[src/rtl/traffic_ctrl_fsm.sv]
// Intersection sequencing FSM: drives the countdown timer (load value + restart
// pulse), consumes its expiry, and decodes vehicle and pedestrian lamps from state.
module traffic_ctrl_fsm #(
  parameter logic [3:0] T_MAIN_GREEN = 4'd6,
  parameter logic [3:0] T_YELLOW     = 4'd2,
  parameter logic [3:0] T_ALL_RED    = 4'd1,
  parameter logic [3:0] T_SIDE_GREEN = 4'd5,
  parameter logic [3:0] T_WALK       = 4'd4
) (
  input  logic       clk,
  input  logic       rst,
  input  logic       done,
  input  logic       sensor,
  input  logic       walk_push,
  output logic [3:0] load_val,
  output logic       timer_load,
  output logic [2:0] main_light,
  output logic [2:0] side_light,
  output logic       walk
);

  typedef enum logic [2:0] {
    MAIN_GREEN  = 3'd0,
    MAIN_WAIT   = 3'd1,
    MAIN_YELLOW = 3'd2,
    ALL_RED_A   = 3'd3,
    SIDE_GREEN  = 3'd4,
    SIDE_YELLOW = 3'd5,
    ALL_RED_B   = 3'd6,
    WALK        = 3'd7
  } state_e;

  localparam logic [2:0] LAMP_RED    = 3'b100;
  localparam logic [2:0] LAMP_YELLOW = 3'b010;
  localparam logic [2:0] LAMP_GREEN  = 3'b001;

  state_e     state_q, state_d;
  logic       armed_q, armed_d;
  logic       side_req_q, side_req_d;
  logic       walk_req_q, walk_req_d;
  logic       load_pend_q;
  logic       timer_load_q, timer_load_d;
  logic [3:0] load_val_q, load_val_d;
  logic       expiry;
  logic       state_change;

  function automatic logic [3:0] dur_of(input state_e s);
    case (s)
      MAIN_YELLOW, SIDE_YELLOW: dur_of = T_YELLOW;
      ALL_RED_A, ALL_RED_B:     dur_of = T_ALL_RED;
      SIDE_GREEN:               dur_of = T_SIDE_GREEN;
      WALK:                     dur_of = T_WALK;
      default:                  dur_of = T_MAIN_GREEN;
    endcase
  endfunction

  // armed_q is low during the load cycle, so a stale done level from the
  // previous phase can never cause an expiry.
  assign expiry = armed_q & done;

  // NOTE: every variable driven here gets a default first so no path can
  // leave it unassigned and infer a latch.
  always_comb begin
    state_d = state_q;
    case (state_q)
      MAIN_GREEN:  if (expiry) state_d = MAIN_WAIT;
      MAIN_WAIT:   if (side_req_q | walk_req_q) state_d = MAIN_YELLOW;
      MAIN_YELLOW: if (expiry) state_d = ALL_RED_A;
      ALL_RED_A:   if (expiry) state_d = side_req_q ? SIDE_GREEN : WALK;
      SIDE_GREEN:  if (expiry) state_d = SIDE_YELLOW;
      SIDE_YELLOW: if (expiry) state_d = ALL_RED_B;
      ALL_RED_B:   if (expiry) state_d = walk_req_q ? WALK : MAIN_GREEN;
      WALK:        if (expiry) state_d = MAIN_GREEN;
      default:     state_d = MAIN_GREEN;
    endcase

    state_change = (state_d != state_q);
    armed_d      = state_change ? 1'b0 : (armed_q | timer_load_q);

    // Clear on entry beats a coincident set: the request has been served.
    side_req_d = (side_req_q | sensor)    & ~(state_change && state_d == SIDE_GREEN);
    walk_req_d = (walk_req_q | walk_push) & ~(state_change && state_d == WALK);

    timer_load_d = load_pend_q | (state_change && state_d != MAIN_WAIT);
    load_val_d   = timer_load_d ? dur_of(state_d) : load_val_q;
  end

  // NOTE: sequential state uses non-blocking assignments so every register
  // samples the pre-edge values regardless of statement order.
  always_ff @(posedge clk or posedge rst) begin
    if (rst) begin
      state_q      <= MAIN_GREEN;
      armed_q      <= 1'b0;
      side_req_q   <= 1'b0;
      walk_req_q   <= 1'b0;
      load_pend_q  <= 1'b1;
      timer_load_q <= 1'b0;
      load_val_q   <= T_MAIN_GREEN;
    end else begin
      state_q      <= state_d;
      armed_q      <= armed_d;
      side_req_q   <= side_req_d;
      walk_req_q   <= walk_req_d;
      load_pend_q  <= 1'b0;
      timer_load_q <= timer_load_d;
      load_val_q   <= load_val_d;
    end
  end

  always_comb begin
    main_light = LAMP_RED;
    side_light = LAMP_RED;
    walk       = 1'b0;
    case (state_q)
      MAIN_GREEN, MAIN_WAIT: main_light = LAMP_GREEN;
      MAIN_YELLOW:           main_light = LAMP_YELLOW;
      SIDE_GREEN:            side_light = LAMP_GREEN;
      SIDE_YELLOW:           side_light = LAMP_YELLOW;
      WALK:                  walk       = 1'b1;
      default:               ;
    endcase
  end

  assign timer_load = timer_load_q;
  assign load_val   = load_val_q;

endmodule

[config.mk]
export PLATFORM = ihp-sg13g2
export DESIGN_NAME = traffic_ctrl_fsm
export DESIGN_NICKNAME = d
export VERILOG_FILES = /design/src/rtl/traffic_ctrl_fsm.sv
export SDC_FILE = /design/constraint.sdc
export NUM_CORES = 1
export LEC_CHECK = 0
export BUFFER_PORTS_ARGS = -buffer_cell sg13g2_buf_1
export CAP_MARGIN = 20
export CORE_AREA = 20 20 83 86
export DETAILED_ROUTE_END_ITERATION = 16
export DIE_AREA = 0 0 103 106
export PLACE_DENSITY = 0.58
export SLEW_MARGIN = 40
export SYNTH_ARGS = -nofsm -noshare
export SYNTH_HDL_FRONTEND = slang
export SYNTH_SLANG_ARGS = --single-unit
[constraint.sdc]
create_clock -name clk -period 1.16 [get_ports clk]
set_clock_uncertainty 0.05 [all_clocks]
set_input_delay 0.174 -clock clk [delete_from_list [all_inputs] [get_ports clk]]
set_output_delay 0.174 -clock clk [all_outputs]
set_load 0.02 [all_outputs]
==> results.cfg, run 1 <==
[die]
fp-row-count = 16
tap_cells = 0
initial_core_util_pct = 33.46
die_area_um2 = 10920
ios = 17
coreArea_um2 = 3774
die_h_um = 106
die_w_um = 103

[critical_path]
r2r-start = state_q[1]$_DFF_PP0_
path_max_fanout = 8
crit_family = buffers and inverters
setup.worst_path.start = state_q[0]$_DFF_PP0_
start_kind = flop
cp.depth = 4
cp.arrival_ns = 0.86
crit_type = reg2out
crit_required_ns = 0.94
path_cells = inv_1 -> buf_2 -> and2_1 -> buf_1
r2r_cells = 5
crit_path_end_kind = output pin
crit_slowest_cell = dfrbpq_2
slowest_delay_ns = 0.24
reg2reg_slack_ns = 0.09
cp_num_buf_inv = 3

[global_route]
first_global_vias = 663
grt_start_max_net_pins = 9
antenna_found_initial = 0
grt_pass1_wl_um = 4168
grt-ovfl-total = 0
globalRouteTotalUtil_pct = 3.468

[worst_hold_path]
worstHoldPathCells = 3
hp-start = sensor
hold_path.class = in2reg

[detailed_routing]
drtIter0Drc = 72
drc_errors = 0
wire_per_inst_um = 22.47
postRouteAntennaNets = 0
vias = 689
drtPass1Iterations = 4
avgViaCountPerCell = 5.940
drt-total-wl_um = 2607

[run_status]
status = complete, no violations

[logic_synthesis]
ys_types = 25
yosysSeqAreaShare_pct = 42.67
yosysMostFrequentCell = nor2_1
synth_top_flop_cell = dfrbpq_1
synthCells = 91
yosysTopAreaCell = dfrbpq_1
syn_nets = 96
synth_top_area_share_pct = 42.67
syn_avg_cell_area_um2 = 13.88
ys_top_cells_by_count = nor2_1, dfrbpq_1, o21ai_1, nand2_1, a21oi_1
ys_top_cells_by_area = dfrbpq_1, nor2_1, o21ai_1
synth_area_um2 = 1263
ys_ff_latch = 11
yosysWarnings = 1

[power]
powerDensity_nw_per_um2 = 1172
ir_drop_mv = 7.813
p_leak_nw = 147.4
total_power_mw = 1.715

[cells_and_area]
final_cells = 116
nFillCells = 261
nNetsFinal = 122
postLayoutCoreUtil_pct = 38.75
syn2layout_area_growth_pct = 15.80
num_antenna_cells = 0
post_route_cells_drive_above_1_share_pct = 14.66
design_area_um2 = 1462

[timing]
max_clock_freq_ghz = 0.9246
tightestPinTransition_ns = 0.2174
slew_headroom_pct = 91.33
hold_viol = 0
min_period_ns = 1.082
drv_slew = 0
finalCritPeriodShare_pct = 93.24
finalSetupViolations = 0
drv_fanout = 0

[placement]
port_buffers = 15
dp.cells = 110
dp_hpwl_um = 1923
dpl_cell_area_um2 = 1386
gp_congestion = 0.4731

[clock_network]
clk_latency_ns = 0.17
tritoncts = built
root_buffer = buf_2
numCtsBuffers = 3
cts_sinks = 11
clk_pin_slew_worst_paths_ns = 0.07
htree_levels = 1
clock_path_buffers = 2

[flow_run]
cap_violations = 0
[metrics by stage]
| step | TNS [ns] | hold slack, ns | worst slack, ns |
|---|---|---|---|
| floorplan | 0 | 0.2125 | 0.1847 |
| global placement | 0 | 0.2235 | 0.08968 |
| detailed placement | 0 | 0.2278 | 0.06717 |
| CTS | 0 | 0.1115 | 0.02022 |
| global route | -0.02381 | 0.1033 | -0.01939 |
| finish | 0 | 0.1114 | 0.07842 |
[registers in the layout, summed over array words and instances, names as in the netlist]
name and count:
state_q 3, load_val 3, load_pend_q 1, armed_q 1, walk_req_q 1, side_req_q 1
timer_load 1
[power by group]
part,switching [mW],internal [mW],total (mW)
combinational,0.467,0.304,0.770
clock,0.0874,0.0545,0.142
sequential,0.0893,0.713,0.802
total,0.644,1.07,1.71
[tightest hold or removal path: stages]
cell     delay (ns)
buf_1          0.05
nor2_1         0.05
a21oi_1        0.03
[per-layer routing]
layer	routed length [um]	GRT usage [%]
Metal5	7	0
Metal4	52	0
Metal3	1118	5.201
Metal2	1428	9.287
[layout make-up]
type | instances | area (um^2) | share of cell area, %
Multi-Input combinational cell | 67 | 638.7 | 43.67
Sequential cell | 11 | 544.3 | 37.22
Timing Repair Buffer | 25 | 188.7 | 12.90
Inverter | 7 | 43.55 | 2.978
Clock buffer | 3 | 27.22 | 1.861
Tie cell | 2 | 14.52 | 0.9926
Clock inverter | 1 | 5.443 | 0.3722
[timing repair]
| action | in CTS | in global routing |
|---|---|---|
| setup endpoints to repair | 2 | 5 |
| gates resized for setup | 3 | 6 |
| hold buffers | 0 | 0 |
| cloned | 0 | 0 |
| setup buffers | 0 | 2 |
| pin swaps | 0 | 1 |
[kinds of logic (layout without fill, tap and decap cells)]
kind of cell / count (synthesis) / in the layout / synth area share, %
and+or+nand+nor: 43 / 43 / 29.17
AOI/OAI and AO/OA: 22 / 22 / 17.10
DFF: 11 / 11 / 42.67
buffers and inverters: 11 / 36 / 7.040
muxes: 2 / 2 / 2.874
other: 2 / 2 / 1.149
[cells in the final DEF (no fill, tap or decap)]
cell and count:
buf_1 21, nor2_1 14, dfrbpq_1 8, and3_1 1
mux2_1 2, or2_2 1, inv_1 7, nand2b_1 2
nand2b_2 1, a21oi_1 7, a22oi_1 1, nor3_2 1
inv_4 1, nor2b_2 1, o21ai_1 11, a221oi_1 2
tiehi 1, nand3_1 4, buf_2 7, nor3_1 3
tielo 1, dfrbpq_2 3, nor2b_1 3, nor4_2 1
nand2_1 8, a21o_1 1, and2_1 2, nand2_2 1
[path summary, 6_finish.rpt]
kind | to
max | main_light[1]
min in group asynchronous | load_pend_q$_DFF_PP1_
max in group asynchronous | load_val[0]$_DFFE_PP0P_
max reg2reg | load_val[0]$_DFFE_PP0P_
min | side_req_q$_DFF_PP0_
min reg2reg | load_val[1]$_DFFE_PP1P_
No activity file was read; power rests on OpenSTA's default activity.
==> run 2, diff against run 1 <==
--- a/config.mk
+++ b/config.mk
@@ -10,6 +10,7 @@
 export CORE_AREA = 20 20 83 86
 export DETAILED_ROUTE_END_ITERATION = 16
 export DIE_AREA = 0 0 103 106
+export GPL_TIMING_DRIVEN = 0
 export PLACE_DENSITY = 0.58
 export SLEW_MARGIN = 40
 export SYNTH_ARGS = -nofsm -noshare
==> run 2 against run 1 <==
- critical path depth did not move
- register-to-register slack got worse by 0.02 ns
- sequential cell count unchanged
- largest cell class unchanged
==> results.cfg, run 2 (same netlist as run 1, synthesis figures left out) <==
[clock_network]
clk_latency_ns = 0.17
root_buffer = buf_2
clock_path_buffers = 2
cts_hold_buf = 0
htree_levels = 1
clk_pin_slew_worst_paths_ns = 0.08
tritoncts = built
numCtsBuffers = 3
cts_sinks = 11

[detailed_routing]
dr_wl_metal3_um = 1171
avgViaCountPerCell = 5.777
metal2_length_um = 1538
drt-total-wl_um = 2824
wl_metal4_um = 113
drtIter0Drc = 61
drc_errors = 0
vias = 699
drtPass1Iterations = 4
wire_per_inst_um = 23.34
postRouteAntennaNets = 0

[critical_path]
r2r_cells = 7
reg2reg_slack_ns = 0.07
path_max_fanout = 8
crit_slowest_cell = dfrbpq_2
cp_common_cell = buf_1
cp_num_buf_inv = 3
setup.worst_path.start = state_q[0]$_DFF_PP0_
slowest_delay_ns = 0.23
crit_path_end = walk
cp.depth = 4
crit_required_ns = 0.94
start_kind = flop
path_cells = buf_1 -> buf_4 -> and3_1 -> buf_1
cp.arrival_ns = 0.88
r2r-start = state_q[1]$_DFF_PP0_
crit_type = reg2out
crit_path_end_kind = output pin
regToRegEndpoint = load_val[1]$_DFFE_PP1P_
crit_family = buffers and inverters

[placement]
port_buffers = 15
dp_slack_ns = -0.04802
dp_hpwl_um = 2160
gp_congestion = 0.4737
dpl_cell_area_um2 = 1408

[power]
p_leak_nw = 143.0
p_switching_mw = 0.6662
swShare_pct = 36.77
power_frac_comb_pct = 48.7
ir_drop_mv = 6.562
pwr-share-clk_pct = 7.8
total_power_mw = 1.812
p_int_mw = 1.146
powerDensity_nw_per_um2 = 1180
pwr-share-seq_pct = 43.4

[worst_hold_path]
hp-start = sensor
hold_path.class = in2reg

[die]
fp-row-count = 16
tap_cells = 0
die_area_um2 = 10920
die_h_um = 106
initial_core_util_pct = 33.46
ios = 17
coreArea_um2 = 3774
die_w_um = 103

[timing]
finalSetupTns_ns = 0
drv_slew = 0
finalSetupViolations = 0
finalCritPeriodShare_pct = 94.76
max_clock_freq_ghz = 0.9097
holdWs_ns = 0.1127
fin_ws_ns = 0.06074
min_period_ns = 1.099
drv_fanout = 0
tightestPinTransition_ns = 0.2456
rsz0062_at_grt = false
hold_viol = 0
slew_headroom_pct = 90.20

[global_route]
first_global_vias = 684
antenna_found_initial = 0
grt-ovfl-total = 0
globalRouteTotalUtil_pct = 3.718
grt_start_max_net_pins = 9
grt_pass1_wl_um = 4334

[run_status]
status = complete, no violations

[cells_and_area]
post_route_cells_drive_above_1_share_pct = 18.18
syn2layout_area_growth_pct = 21.55
final_cell_mix = buf_1, nor2_1, o21ai_1
num_antenna_cells = 0
design_area_um2 = 1535
nNetsFinal = 127
final_common_cell = buf_1

[flow_run]
cap_violations = 0
==> run 2: worst min-delay path by stage <==
stage | endpoint | slack [ns] | cells past startpoint
after floorplan | load_val[1]$_DFFE_PP1P_ | 0.21 | 2
after global placement | load_val[0]$_DFFE_PP0P_ | 0.22 | 2
after detailed placement | load_val[0]$_DFFE_PP0P_ | 0.23 | 2
after CTS | side_req_q$_DFF_PP0_ | 0.11 | 3
after global routing | side_req_q$_DFF_PP0_ | 0.12 | 3
final | side_req_q$_DFF_PP0_ | 0.11 | 3
==> run 2: metrics by stage <==
step                      utilization (%)  instances
after global routing                40.67        121
final                               40.67        121
after CTS                           39.33        117
after global placement              36.35        106
after floorplan                         -         91
after detailed placement            37.31        111
==> run 2: area by class of cell <==
| type | count | area [um^2] |
|---|---|---|
| fill | 261 | 2239 |
| sequential | 11 | 544.3 |
| clock inverter | 1 | 5.443 |
| buffer | 4 | 45.36 |
| tie | 2 | 14.52 |
| timing repair buffer | 26 | 225.0 |
| inverter | 7 | 45.36 |
| clock buffer | 3 | 27.22 |
| multi-input combinational | 67 | 627.8 |
==> run 2: layer usage <==
| layer | vias up | GRT usage (%) | share of wire, % |
|---|---|---|---|
| Metal5 | - | 0 | 0 |
| Metal4 | 0 | 0 | 4.0 |
| Metal3 | 17 | 5.497 | 41 |
| Metal2 | 310 | 10.07 | 54 |
| Metal1 | 372 | - | - |
==> run 2: worst reg2reg max path: stages, from the launching register on <==
cell,delay (ns)
dfrbpq_2,0.21
buf_8,0.07
buf_4,0.09
nand3_1,0.05
buf_4,0.11
nor3_2,0.04
nor4_1,0.25
o21ai_1,0.11
==> run 2: power groups by stage <==
stage	Combinational (mW)	Clock, mW	Sequential (mW)
2_1_floorplan	0.547	0	0.787
5_1_grt	0.973	0.159	0.804
3_5_place_dp	0.771	0	0.800
4_1_cts	0.819	0.148	0.797
6_report	0.883	0.142	0.787
3_3_place_gp	0.736	0	0.794
==> run 2: timing repair <==
item                                    in CTS  in global routing
pin swaps                                    0                  0
resized for setup                           10                  6
gates cloned                                 0                  0
endpoints found under the setup margin       9                  8
setup buffers                                2                  4
==> run 3, diff against run 2 <==
==> constraint.sdc (replaced) <==
create_clock -name clk -period 1.16 [get_ports clk]
set_clock_uncertainty 0.05 [all_clocks]
set_input_delay 0.116 -clock clk [delete_from_list [all_inputs] [get_ports clk]]
set_output_delay 0.116 -clock clk [all_outputs]
set_load 0.02 [all_outputs]
==> run 3 against run 2 <==
- sequential share of layout area rose by 0.73 points
- non-clock buffer count decreased by 4
- critical path depth up 4
- setup slack better by 0.0036 ns
- critical path type is now reg2reg
- largest cell class unchanged
- largest power group unchanged
==> results.cfg, run 3 (same netlist as run 1, synthesis figures left out) <==
[critical_path]
setup.worst_path.start = state_q[1]$_DFF_PP0_
cp_num_buf_inv = 3
slowest_delay_ns = 0.21
r2r_cells = 8
start_kind = flop
crit_path_end_kind = flop
cp.depth = 8
crit_slowest_cell = dfrbpq_2
reg2reg_slack_ns = 0.06
path_max_fanout = 8
regToRegEndpoint = load_val[0]$_DFFE_PP0P_
path_cells = buf_8 -> buf_2 -> nand3_1 -> buf_4 -> o21ai_1 -> a221oi_1 -> nand2_1 -> o21ai_1
crit_family = buffers and inverters
crit_required_ns = 1.16
crit_type = reg2reg
cp_common_cell = o21ai_1
r2r-start = state_q[1]$_DFF_PP0_
crit_path_end = load_val[0]$_DFFE_PP0P_
cp.arrival_ns = 1.10

[power]
p_leak_nw = 144.7
ir_drop_mv = 6.589
powerDensity_nw_per_um2 = 1175

[timing]
max_clock_freq_ghz = 0.9127
fin_ws_ns = 0.06432
drv_fanout = 0
finalSetupViolations = 0
finalCritPeriodShare_pct = 94.46
min_period_ns = 1.096
slew_headroom_pct = 90.38
tightestPinTransition_ns = 0.2412
hold_viol = 0
rsz0062_at_grt = false
drv_slew = 0

[detailed_routing]
postRouteAntennaNets = 0
dr_wl_metal3_um = 1182
wire_per_inst_um = 23.84
avgViaCountPerCell = 5.923
drc_errors = 0
vias = 693
drtIter0Drc = 44
drt-total-wl_um = 2789
metal2_length_um = 1513
drtPass1Iterations = 4
wl_metal4_um = 93

[die]
fp-row-count = 16
tap_cells = 0
die_w_um = 103
die_area_um2 = 10920
initial_core_util_pct = 33.46
coreArea_um2 = 3774
die_h_um = 106
ios = 17

[cells_and_area]
num_antenna_cells = 0
final_common_cell = buf_1
nNetsFinal = 123
syn2layout_area_growth_pct = 19.11
final_cell_mix = buf_1, nor2_1, o21ai_1
postLayoutCoreUtil_pct = 39.86
multi_input_area_um2 = 638.7
regArea_um2 = 544.3
post_route_cells_drive_above_1_share_pct = 18.80
nFillCells = 261

[placement]
gp_congestion = 0.4737
port_buffers = 15
dp_hpwl_um = 2160
dp_slack_ns = -0.04802

[flow_run]
cap_violations = 0

[clock_network]
root_buffer = buf_2
cts_hold_buf = 0
tritoncts = built
cts_sinks = 11
clock_path_buffers = 2
clk_latency_ns = 0.17
htree_levels = 1
numCtsBuffers = 3
clk_pin_slew_worst_paths_ns = 0.08

[global_route]
antenna_found_initial = 0
first_global_vias = 695
metal2_usage_pct = 9.931
grtUsagemetal3_pct = 5.563
top_usage_layer = Metal2
grtUsagemetal4_pct = 0
grt_pass1_wl_um = 4341
globalRouteTotalUtil_pct = 3.709
grt-ovfl-total = 0
grt_start_max_net_pins = 9

[worst_hold_path]
worstHoldPathCells = 3
hold_path.class = in2reg

[run_status]
status = complete, no violations
==> run 3: worst min path at each step <==
stage / start / to
finish: sensor / side_req_q$_DFF_PP0_
global route: sensor / side_req_q$_DFF_PP0_
CTS: sensor / side_req_q$_DFF_PP0_
detailed placement: load_val[0]$_DFFE_PP0P_ / load_val[0]$_DFFE_PP0P_
global placement: load_val[0]$_DFFE_PP0P_ / load_val[0]$_DFFE_PP0P_
floorplan: sensor / side_req_q$_DFF_PP0_
==> run 3: cell type report <==
type                    count  share of cell area (%)
multi-input cells          67                   42.46
flip-flops and latches     11                   36.19
repair buffers             22                   12.18
plain buffers               4                   3.016
inverters                   7                   3.016
clock buffers               3                   1.809
tie cells                   2                  0.9650
clock inverters             1                  0.3619
==> run 3: routing by layer <==
layer / up-vias / share of wire, %
Metal1: 366 / -
Metal2: 310 / 54
Metal3: 17 / 42
Metal4: 0 / 3.3
Metal5: - / 0
==> run 3: through the flow <==
stage | hold slack (ns) | cells | area, um^2 | setup TNS [ns] | power, mW
final | 0.05550 | 117 | 1504 | 0 | 1.767
after global routing | 0.06013 | 117 | 1504 | 0 | 1.893
after CTS | 0.05325 | 117 | 1473 | 0 | 1.749
after detailed placement | 0.2316 | 111 | 1408 | -0.09250 | 1.571
after global placement | 0.2218 | 106 | 1372 | 0 | 1.530
after floorplan | 0.1734 | 91 | 1263 | 0 | 1.334
==> run 3: power by group <==
part           switching (mW)  internal (mW)
Clock                  0.0865         0.0545
Combinational           0.483          0.345
Sequential             0.0845          0.713
Total                   0.654           1.11
==> run 3: worst reg2reg max path, delay by kind of cell, from the launching register on <==
family                 cells  stage delay (ns)
AND/OR/NAND/NOR            2             0.16
AO/OA/AOI/OAI              3             0.27
buffers and inverters      3             0.29
flip-flops                 1             0.21
==> run 3: repair_timing <==
item | CTS | global route
gates cloned | 0 | 0
resized for setup | 5 | 9
setup buffers | 2 | 0
setup endpoints to repair | 7 | 6
hold endpoints to repair | 0 | 0
pin swaps | 1 | 0
